[config.mk]
export PLATFORM = ihp-sg13g2
export DESIGN_NAME = median_column_reader
export DESIGN_NICKNAME = d
export VERILOG_FILES = /design/src/rtl/median_pkg.sv /design/src/rtl/median_line_store.sv /design/src/rtl/median_column_reader.sv
export SDC_FILE = /design/constraint.sdc
export NUM_CORES = 1
export LEC_CHECK = 0
export ABC_CLOCK_PERIOD_IN_PS = 4150
export BUFFER_PORTS_ARGS = -buffer_cell sg13g2_buf_2
export CAP_MARGIN = 20
export CORE_MARGIN = 24
export CORE_UTILIZATION = 63
export DETAILED_ROUTE_END_ITERATION = 6
export HOLD_SLACK_MARGIN = 0.03
export PLACE_DENSITY = 0.89
export SYNTH_ARGS = -nofsm -noshare
export SYNTH_HDL_FRONTEND = slang
export SYNTH_SLANG_ARGS = --single-unit
export TNS_END_PERCENT = 30
[constraint.sdc]
create_clock -name clk -period 4.15 [get_ports clk]
set_input_delay 0.2075 -clock clk [delete_from_list [all_inputs] [get_ports clk]]
set_output_delay 0.2075 -clock clk [all_outputs]
set_load 0.03 [all_outputs]
[src/rtl/median_pkg.sv]
// Shared types and constants for the median IP column reader.
//   PIX_W        default pixel width
//   pixel_t      one pixel at the default width
//   col_t        vertical 3-pixel column {top, mid, bot}
//   LINES_STEADY lines-counter value once two full rows are buffered
package median_pkg;

    localparam int unsigned PIX_W = 8;

    typedef logic [PIX_W-1:0] pixel_t;

    typedef struct packed {
        pixel_t top;
        pixel_t mid;
        pixel_t bot;
    } col_t;

    localparam logic [1:0] LINES_STEADY = 2'd2;

endpackage

[src/rtl/median_line_store.sv]
// One line of pixel storage. The read is combinational from the current address and the
// write lands on the clock edge, so a same-cycle read at the write address returns the
// old contents. Contents are never reset.
// Ports:
//   clk_i     clock
//   we_i      write enable
//   addr_i    shared read/write address
//   wdata_i   data written at addr_i
//   rdata_o   old contents at addr_i
module median_line_store #(
    parameter int unsigned N     = 8,
    parameter int unsigned Depth = 64,
    parameter int unsigned AW    = $clog2(Depth)
) (
    input  logic          clk_i,
    input  logic          we_i,
    input  logic [AW-1:0] addr_i,
    input  logic [N-1:0]  wdata_i,
    output logic [N-1:0]  rdata_o
);

    logic [N-1:0] mem_q [Depth];

    always_ff @(posedge clk_i) begin
        if (we_i) begin
            mem_q[addr_i] <= wdata_i;
        end
    end

    assign rdata_o = mem_q[addr_i];

endmodule

[src/rtl/median_column_reader.sv]
// Read side of the median pixel delay path. For every accepted raster pixel it emits the
// aligned vertical column (y-2, y-1, y) at that x, one clock later. Two chained line
// stores (L1 -> L2) hold the previous two rows. Rows that do not exist yet at the top of a
// frame are zeroed, or replicated when BORDER_REPLICATE_EN is defined.
// Ports:
//   clk, rst_n    clock, asynchronous active-low reset
//   in_valid_i    pixel present; in_sof_i marks x=0,y=0 of a new frame
//   in_data_i     pixel value
//   col_valid_o   column outputs valid
//   col_top_o / col_mid_o / col_bot_o   pixels at (x,y-2) / (x,y-1) / (x,y)
//   col_first_o / col_last_o            column is x=0 / x=H_ACTIVE-1
module median_column_reader
    import median_pkg::*;
#(
    parameter int unsigned N        = PIX_W,
    parameter int unsigned H_ACTIVE = 64
) (
    input  logic         clk,
    input  logic         rst_n,
    input  logic         in_valid_i,
    input  logic         in_sof_i,
    input  logic [N-1:0] in_data_i,
    output logic         col_valid_o,
    output logic [N-1:0] col_top_o,
    output logic [N-1:0] col_mid_o,
    output logic [N-1:0] col_bot_o,
    output logic         col_first_o,
    output logic         col_last_o
);

    localparam int unsigned    XW     = $clog2(H_ACTIVE);
    localparam logic [XW-1:0]  X_LAST = XW'(H_ACTIVE - 1);

    logic [XW-1:0] x_q, x_d, x_cur;
    logic [1:0]    lines_q, lines_d, lines_cur;
    logic [N-1:0]  rd1, rd2;
    logic [N-1:0]  top_q, top_d, mid_q, mid_d, bot_q, bot_d;
    logic          valid_q, valid_d, first_q, first_d, last_q, last_d;

    // sof restarts the frame on this very pixel, so it overrides the counters combinationally.
    assign x_cur     = in_sof_i ? '0 : x_q;
    assign lines_cur = in_sof_i ? '0 : lines_q;

    median_line_store #(
        .N     (N),
        .Depth (H_ACTIVE),
        .AW    (XW)
    ) u_line1 (
        .clk_i   (clk),
        .we_i    (in_valid_i),
        .addr_i  (x_cur),
        .wdata_i (in_data_i),
        .rdata_o (rd1)
    );

    median_line_store #(
        .N     (N),
        .Depth (H_ACTIVE),
        .AW    (XW)
    ) u_line2 (
        .clk_i   (clk),
        .we_i    (in_valid_i),
        .addr_i  (x_cur),
        .wdata_i (rd1),
        .rdata_o (rd2)
    );

    always_comb begin
        x_d     = x_q;
        lines_d = lines_q;
        valid_d = in_valid_i;
        top_d   = top_q;
        mid_d   = mid_q;
        bot_d   = bot_q;
        first_d = first_q;
        last_d  = last_q;
        if (in_valid_i) begin
            if (x_cur == X_LAST) begin
                x_d     = '0;
                lines_d = (lines_cur == LINES_STEADY) ? lines_cur : lines_cur + 2'd1;
            end else begin
                x_d     = x_cur + 1'b1;
                lines_d = lines_cur;
            end
            bot_d   = in_data_i;
            mid_d   = rd1;
            top_d   = rd2;
`ifdef BORDER_REPLICATE_EN
            if (lines_cur == 2'd0) begin
                top_d = in_data_i;
                mid_d = in_data_i;
            end else if (lines_cur == 2'd1) begin
                top_d = rd1;
            end
`else
            // Stale store contents from before this frame must never leak out.
            if (lines_cur == 2'd0) begin
                top_d = '0;
                mid_d = '0;
            end else if (lines_cur == 2'd1) begin
                top_d = '0;
            end
`endif
            first_d = (x_cur == '0);
            last_d  = (x_cur == X_LAST);
        end
    end

    always_ff @(posedge clk or negedge rst_n) begin
        if (!rst_n) begin
            x_q     <= '0;
            lines_q <= '0;
            valid_q <= 1'b0;
            top_q   <= '0;
            mid_q   <= '0;
            bot_q   <= '0;
            first_q <= 1'b0;
            last_q  <= 1'b0;
        end else begin
            x_q     <= x_d;
            lines_q <= lines_d;
            valid_q <= valid_d;
            top_q   <= top_d;
            mid_q   <= mid_d;
            bot_q   <= bot_d;
            first_q <= first_d;
            last_q  <= last_d;
        end
    end

    assign col_valid_o = valid_q;
    assign col_top_o   = top_q;
    assign col_mid_o   = mid_q;
    assign col_bot_o   = bot_q;
    assign col_first_o = first_q;
    assign col_last_o  = last_q;

endmodule

Word-level counts from Yosys, hierarchy flattened
Memory sizes are Yosys's and may differ from the RTL's. Cells that the tools add are included.

Output and inout port bits: 27. RAM bits: 1024. Memories: 2. Input bits: 12. Bits in registers: 35.

Muxes and demuxes: 10. Eq/ne operators: 3. Add/sub/neg operators: 2. Reductions and logical operators: 2.

Memory list: u_line1.mem_q (depth 64, bits a word 8, rd ports 1, clocked after memory_dff 0, write ports 1, RTL line median_line_store.sv:22) `logic [N-1:0] mem_q [Depth];`; u_line2.mem_q (depth 64, bits a word 8, rd ports 1, clocked after memory_dff 0, write ports 1, RTL line median_line_store.sv:22).

Operators with widths (number): $mux W8 (3); $mux W6 (2); $add A6 B1 Y6 const B (1); $eq A6 B6 Y1 const B (1); $logic_not A6 Y1 (1); $mux W2 (3); $add A2 B1 Y2 const B (1); $eq A2 B1 Y1 const B (1); $eq A2 B2 Y1 const B (1); $logic_not A2 Y1 (1); $mux W1 (2).

Logic depth before layout (Yosys ltp)
Gate-level depths: netlist (run 1).

Word-level depth: 4. Gate-level depth with buffers: 14.

Cells and area by module
Synthesis (run 1) repeated with hierarchy kept, for this count alone.

Cells, all modules: 3783. Area total of the unflattened synthesis: 92542.9 sq um.

Modules (own cells, without submodules): median_line_store (sequential area each 25082.3 sq um, times used 2, area an instance 44849.0 sq um, cells an instance 1817); median_column_reader (sequential area each 1714.6 sq um, times used 1, area an instance 2845.0 sq um, cells an instance 149).

Least setup slack after synthesis (run 1)
OpenSTA, ideal clock, no wires.

Kind: register to register. From: reg x_q[0]. To: reg top_q[0], in the netlist col_top_o[0]. Path buffers: 6. Data arrival time: 1.421 ns. Cell stages (with the launch flop): 13. Setup slack: 2.604 ns. Clock period less this slack: 1.546 ns. Cell sequence: dfrbpq_1 > buf_8 > buf_16 > buf_8 > buf_8 > buf_8 > buf_4 > mux2_1 > a221oi_1 > a21o_1 > nand4_1 > nor4_1 > o21ai_1.

Cells in the longest elaborated chain, start to end: 4.

RTL lines: start: declaration (RTL line median_column_reader.sv:34) `logic [XW-1:0] x_q, x_d, x_cur;`; start signal: assignment (RTL line median_column_reader.sv:111) `x_q <= '0;`; start signal: assignment (RTL line median_column_reader.sv:120) `x_q <= x_d;`; $mux W6 (RTL line median_column_reader.sv:41) `assign x_cur = in_sof_i ? '0 : x_q;`; $mem_v2 Z64 W8; $mux W8 (RTL line median_column_reader.sv:100) `end else if (lines_cur == 2'd1) begin`; $mux W8 (RTL line median_column_reader.sv:97) `if (lines_cur == 2'd0) begin`; end signal: assignment (RTL line median_column_reader.sv:123) `top_q <= top_d;`; end: declaration (RTL line median_column_reader.sv:37) `logic [N-1:0] top_q, top_d, mid_q, mid_d, bot_q, bot_d;`.

No other way between the ends. A chain may end at the register's enable or synchronous reset.

Worst setup path in the final report (run 1)
From: reg x_q[1]. To: mem u_line2.mem_q[32][0].

Cells in the longest elaborated chain, start to end: 2.

RTL lines (RTL line): $mux W6 (*) (median_column_reader.sv:41); $mem_v2 Z64 W8; end: declaration (median_line_store.sv:22).

Mark *: on every way between the ends. The rest lies on a longest branch, timed or not.

==> results of run 1 <==
==> report_power, final <==
| group | total [uW] | switching (uW) | internal [uW] |
|---|---|---|---|
| sequential | 15000 | 286 | 14800 |
| clock | 9860 | 3260 | 6590 |
| combinational | 2740 | 1850 | 890 |
| total | 27600 | 5400 | 22200 |
==> kinds of logic after synthesis <==
kind of cell / share of synthesized area [%]
AO/OA/AOI/OAI: 10.3
AND/OR/NAND/NOR: 9.23
flip-flops: 55.7
multiplexers: 17.5
buffers and inverters: 7.27
other: 0.00779
==> per-stage QoR <==
step	power, uW	worst slack, ns	instance area, sq um	hold slack [ns]
after floorplan	17100	2.60	101000	0.240
after global placement	17500	0.763	99100	0.270
after detailed placement	17600	0.743	99100	0.276
after CTS	27400	0.711	108000	0.0312
after global routing	28100	0.583	108000	0.0365
final	27600	0.615	108000	0.119
==> layout make-up <==
class | instances | share of cell area (%)
flip-flops and latches | 1059 | 48.2
multi-input cells | 2937 | 32.1
clock buffers | 188 | 7.91
tie cells | 1024 | 6.90
repair buffers | 695 | 4.90
inverters | 14 | 0.0724
==> layer usage <==
metal | vias up | GRT usage [%]
Metal3 | 3181 | 22.3
Metal4 | 189 | 2.87
Metal1 | 18525 | -
Metal5 | - | 0.418
Metal2 | 19873 | 37.1
==> worst paths after layout <==
path,from,endpoint,cells past startpoint
max,x_q[1]$_DFFE_PN0P_,u_line2.mem_q[32][0]$_DFFE_PP_,12
min,in_data_i[7],col_bot_o[7]$_DFFE_PN0P_,2
max reg2reg,x_q[1]$_DFFE_PN0P_,u_line2.mem_q[32][0]$_DFFE_PP_,12
min reg2reg,u_line2.mem_q[29][2]$_DFFE_PP_,u_line2.mem_q[29][2]$_DFFE_PP_,2
max in group asynchronous,rst_n,col_mid_o[5]$_DFFE_PN0P_,6
min in group asynchronous,rst_n,col_last_o$_DFFE_PN0P_,2
==> flip-flops by register name (all words and copies together) (netlist names) <==
register and count:
col_valid_o 1, col_last_o 1, col_mid_o 8, lines_q 2, u_line1.mem_q 512, col_bot_o 8
col_first_o 1, col_top_o 8, x_q 6, u_line2.mem_q 512
==> worst register-to-register path, stage delays in order (launching register included) <==
cell	delay [ns]
dfrbpq_1	0.21
buf_1	0.19
buf_1	0.20
nor2_1	0.75
buf_1	0.37
buf_1	0.28
nand2b_1	0.15
nand3_1	0.11
a22oi_1	0.17
and4_1	0.34
buf_1	0.25
buf_1	0.23
a21oi_1	0.14
==> placed cells by master, fill, tap and decap left out, drive strengths merged <==
master,n
a21o,10
a21oi,431
a221oi,29
a22oi,269
and2,42
and3,8
and4,10
buf,878
dfrbpq,1059
dlygate4sd3,5
inv,14
mux2,879
mux4,9
nand2,245
nand2b,103
nand3,124
nand3b,5
nand4,41
nor2,446
nor2b,16
nor3,7
nor4,8
o21ai,250
or2,5
tiehi,1024
==> run summary, run 1 <==
sequential fraction of the synthesis area: 55.7%
final number of setup-violating endpoints: 0
post-route clock period utilization: 85.2%
cell area after synthesis: 93,200 sq um
Buf+Inv Stages, Crit Path: 6
status: finished, violations left
Vias/cell: 7.06
Required @ worst endpoint: 4.41 ns
clock sinks: 1,059
Routed Metal4 length: 28,100 microns
Worst Path Max Fanout: 8
Highest Signal Layer: Metal5
total track usage: 15.2%
port bufs: 38
Post-synth top cells: 1,059 x dfrbpq_1, 879 x mux2_1, 445 x nor2_1
startpoint types: flip-flop
1st-pass router iterations: 5
NumNets Final: 5,925
yosys warns: 1
share of layout cells above drive strength 1: 4.75%
Reg clk slew, reported paths: 0.02 ns
final HPWL from detailed placement: 160,000 microns
RSZ-0062 raised after global routing: false
tap cell count: 0
Detail Route Antenna Nets: 0
Core Box Area: 147,000 sq um
Primary FF master, synth: dfrbpq_1
Initial Util: 63.5%
failing checks: max-fanout violations
first-pass GRT wire length: 332,000 microns
TNS Setup: 0 ns
Lkg Pwr: 3.32 uW
Final GP Congestion: 0.548
Metal3 routed WL: 92,600 microns
fillers: 5,368
Worst VDD drop: 6.70 mV
Max-slew headroom: 62.0%
clock latency at the later pin of the worst-skew pair: 0.41 ns
antenna violations before repair: 1
worst hold path type: in2reg
drt drc: 0
placed cells: 5,724
H-tree Lvls: 5
slew of the pin with the lowest slew margin: 0.953 ns
post_cts resized: 0
Iter 0 DRT Violations: 4,059
CTS Buf Count: 182
Reg area: 51,900 sq um
post-CTS setup buffers: 0
CP peak stage delay: 0.75 ns
clock skew: 0.0158 ns
CTS Root Buffer Type: buf_16
I/O pins: 39
Crit path arrival time: 3.79 ns
Cell Rows: 101
Clock Tree Buf Depth: 4
WS Path Type: reg2reg
CTS tree: done
most frequent cell after synthesis: dfrbpq_1
syn_area_per_cell: 20.5 sq um
Max Slew Vio Count: 0
Final Hold Viols: 0
DRT Wirelength: 228,000 microns
Area contributors post-synth: dfrbpq_1 56%, mux2_1 17%, a21oi_1 4.2%
Top cell by count, worst path: buf_1
post-synth cell types: 31
Power Density: 257 nW/um^2
gate count of the mapped netlist: 4,544
grt ovf: 0
Synth top area share: 55.7%
synthesized flop and latch total: 1,059
WL/cell: 38.6 microns
nature of the critical path endpoint: flip-flop
crit path cell chain: buf_1 > buf_1 > nor2_1 > buf_1 > buf_1 > nand2b_1 > nand3_1 > a22oi_1 > and4_1 > buf_1 > buf_1 > a21oi_1
pins over their fanout limit: 1
Die Ht: 433 microns
area delta synth->final: 15.6%
leading area contributor after synthesis: dfrbpq_1
hold_buf cts: 5
Tmin final: 3.53 ns
chip width: 433 microns
number of global-route vias before repair: 40,381
CP top delay family: buffers and inverters
largest net degree at the start of global routing: 17
Multi-input gate area: 34,500 sq um
Finished Core Util: 73.4%
Die Area: 187,000 sq um
setup slack, reg-to-reg: 0.62 ns
fin cells: 5,917
Routed Metal2 length: 105,000 microns
Crit-path slowest cell: nor2_1
max-cap violations: 0
FMAX: 283 MHz
DR vias: 41,768
antenna cells: 0
Note: power is estimated with default switching activity, not from simulation.
==> inputs of run 2 (changes only) <==
- ABC_CLOCK_PERIOD_IN_PS: 4150 -> unset
- CORE_UTILIZATION: 63 -> 57
- PLACE_DENSITY: 0.89 -> 0.82
==> run 2 against run 1 <==
Net effect:
- the run still ends with max-fanout violations unresolved
- fmax rose by 2.8%
- register-to-register slack improved by 0.098 ns
- non-clock buffer count fell by 1
- utilization fell by 6.8 points
- combinational power barely moved
- first-iteration DRC count fell by 19%
- setup slack improved by 0.098 ns
- count of clock-buffer cells in the layout did not move
- clock skew rose by 0.0043 ns
- sequential share of layout area barely moved
- global-route usage fell by 1.9 points
==> run summary, run 2 (synthesized netlist as in run 1, its figures left out) <==
Iter 0 DRT Violations: 3,290 (-19%)
Core Box Area: 162,000 sq um (+10%)
FF-to-FF End: u_line2.mem_q[27][0]$_DFFE_PP_
hold_buf cts: 6 (+1)
1st-pass router iterations: 5 (unchanged)
Final Hold Viols: 0 (unchanged)
Crit Reg-Reg Startpoint: x_q[2]$_DFFE_PN0P_
Vias/cell: 6.63 (-6.1%)
Final GP Congestion: 0.545 (-0.46%)
number of global-route vias before repair: 39,040 (-3.3%)
first-pass GRT wire length: 314,000 microns (-5.4%)
nature of the critical path endpoint: flip-flop
FMAX: 291 MHz (+2.8%)
WL/cell: 36.4 microns (-5.6%)
most frequent cells in the layout: 1,059 x dfrbpq_1, 1,024 x tiehi, 879 x mux2_1
Power Density: 256 nW/um^2 (-0.40%)
DRT Wirelength: 215,000 microns (-5.6%)
drt drc: 0 (unchanged)
clock latency at the later pin of the worst-skew pair: 0.42 ns (about the same)
dpl ws: 0.795 ns (+0.0529 ns)
Crit path arrival time: 3.71 ns (-0.08 ns)
CTS Buf Count: 182 (unchanged)
I/O pins: 39 (unchanged)
clock sinks: 1,059 (unchanged)
hold endpoint: u_line1.mem_q[4][0]$_DFFE_PP_
post-route setup slack: 0.713 ns (+0.0976 ns)
Top cell by count, worst path: buf_1
clock skew: 0.0202 ns (+0.00433 ns)
Worst VDD drop: 3.78 mV (-44%)
Detail Route Antenna Nets: 0 (unchanged)
Reg area: 51,900 sq um (unchanged)
setup slack, reg-to-reg: 0.71 ns (+0.10 ns)
max-cap violations: 0 (unchanged)
post_cts resized: 0 (unchanged)
tap cell count: 0 (unchanged)
crit path cell chain: buf_1 > nand2b_1 > nor2_1 > buf_1 > buf_1 > a22oi_1 > nand3_1 > a22oi_1 > and4_1 > buf_1 > buf_1 > o21ai_1
grt ovf: 0 (unchanged)
final number of setup-violating endpoints: 0 (unchanged)
NumNets Final: 5,924 (-0.017%)
port bufs: 38 (unchanged)
area delta synth->final: 15.7% (about the same)
Reg clk slew, reported paths: 0.02 ns (about the same)
startpoint types: flip-flop
Clock Tree Buf Depth: 4 (unchanged)
RSZ-0062 raised after global routing: false
post-route clock period utilization: 82.8% (-2.4 points)
pins over their fanout limit: 1 (unchanged)
Max-slew headroom: 68.3% (+6.3 points)
status: finished, violations left
Die Area: 205,000 sq um (+9.3%)
Max Slew Vio Count: 0 (unchanged)
hold path startpoint: in_data_i[0]
Die Ht: 452 microns (+4.6%)
biggest regs: u_line1.mem_q x512, u_line2.mem_q x512
largest net degree at the start of global routing: 17 (unchanged)
Finished Core Util: 66.6% (-6.8 points)
worst hold path type: in2reg
Tmin final: 3.44 ns (-0.0976 ns)
final HPWL from detailed placement: 162,000 microns (+1.3%)
antenna violations before repair: 0 (-1)
CTS tree: done
share of layout cells above drive strength 1: 4.97% (+0.22 points)
H-tree Lvls: 5 (unchanged)
commonest non-fill, non-tap cell in the layout: dfrbpq_1
total track usage: 13.4% (-1.9 points)
Lkg Pwr: 4.15 uW (+25%)
failing checks: max-fanout violations
Crit-path slowest cell: nor2_1
DR vias: 39,201 (-6.1%)
fillers: 7,067 (+32%)
antenna cells: 0 (unchanged)
hold slack final: 0.132 ns (+0.0131 ns)
Cell Rows: 106 (+5.0%)
slew of the pin with the lowest slew margin: 0.794 ns (-0.159 ns)
Worst Path Max Fanout: 8 (unchanged)
TNS Setup: 0 ns (unchanged)
CTS Root Buffer Type: buf_16
Hold Path Depth: 2 (unchanged)
Multi-input gate area: 34,500 sq um (unchanged)
chip width: 452 microns (+4.6%)
FF-to-FF path depth: 12 (unchanged)
CP peak stage delay: 0.51 ns (-0.24 ns)
WS Path Type: reg2reg
post-CTS setup buffers: 0 (unchanged)
Initial Util: 57.6% (-5.9 points)
Required @ worst endpoint: 4.42 ns (about the same)
==> run 2: cell types whose count changed in the layout (fill, tap and decap cells not counted) <==
cell | previous run | this run
buf_8 | 0 | 4
buf_1 | 603 | 587
buf_4 | 6 | 5
dlygate4sd3_1 | 5 | 7
buf_2 | 81 | 91
==> run 2: power by group <==
group / switching, uW / total [uW] / internal (uW)
clock network: 3220 / 9810 / 6590
logic: 1810 / 2710 / 896
registers: 269 / 15000 / 14800
total: 5300 / 27600 / 22200
==> run 2: area by class of cell <==
cell class,instances,share of cell area (%)
inverters,14,0.0724
multi-input cells,2937,32.0
repair buffers,694,4.98
flip-flops and latches,1059,48.1
tie cells,1024,6.89
clock buffers,188,7.91
==> run 2: per-stage QoR <==
step,area [sq um],power [uW],std cells
after floorplan,101000,17100,5567
after global placement,99200,17600,5721
after detailed placement,99200,17700,5721
after CTS,108000,27400,5915
after global routing,108000,28100,5916
final,108000,27600,5916
==> run 2: per-layer routing <==
layer	wire length, microns	vias up	GRT usage, %
Metal3	94900	2170	21.5
Metal5	880	-	0.0465
Metal2	100000	18416	31.5
Metal1	-	18517	-
Metal4	19500	98	1.54
==> run 2: worst max path at each step <==
stage                             startpoint                              to  slack [ns]  depth (start not counted)
final                     x_q[2]$_DFFE_PN0P_  u_line2.mem_q[27][0]$_DFFE_PP_        0.71                         12
after global routing      x_q[2]$_DFFE_PN0P_  u_line2.mem_q[35][3]$_DFFE_PP_        0.61                         14
after detailed placement            in_sof_i  u_line2.mem_q[58][0]$_DFFE_PP_        0.80                         14
after global placement              in_sof_i  u_line2.mem_q[63][0]$_DFFE_PP_        0.83                         14
after floorplan           x_q[0]$_DFFE_PN0P_        col_top_o[0]$_DFFE_PN0P_        2.60                         12
after CTS                 x_q[1]$_DFFE_PN0P_  u_line2.mem_q[24][0]$_DFFE_PP_        0.85                         13
==> run 2: critical path, delay by kind of cell (launching register included) <==
family          cells  cell delay [ns]
simple gates        4             1.19
buf+inv             5             1.38
flops               1             0.23
compound gates      3             0.47
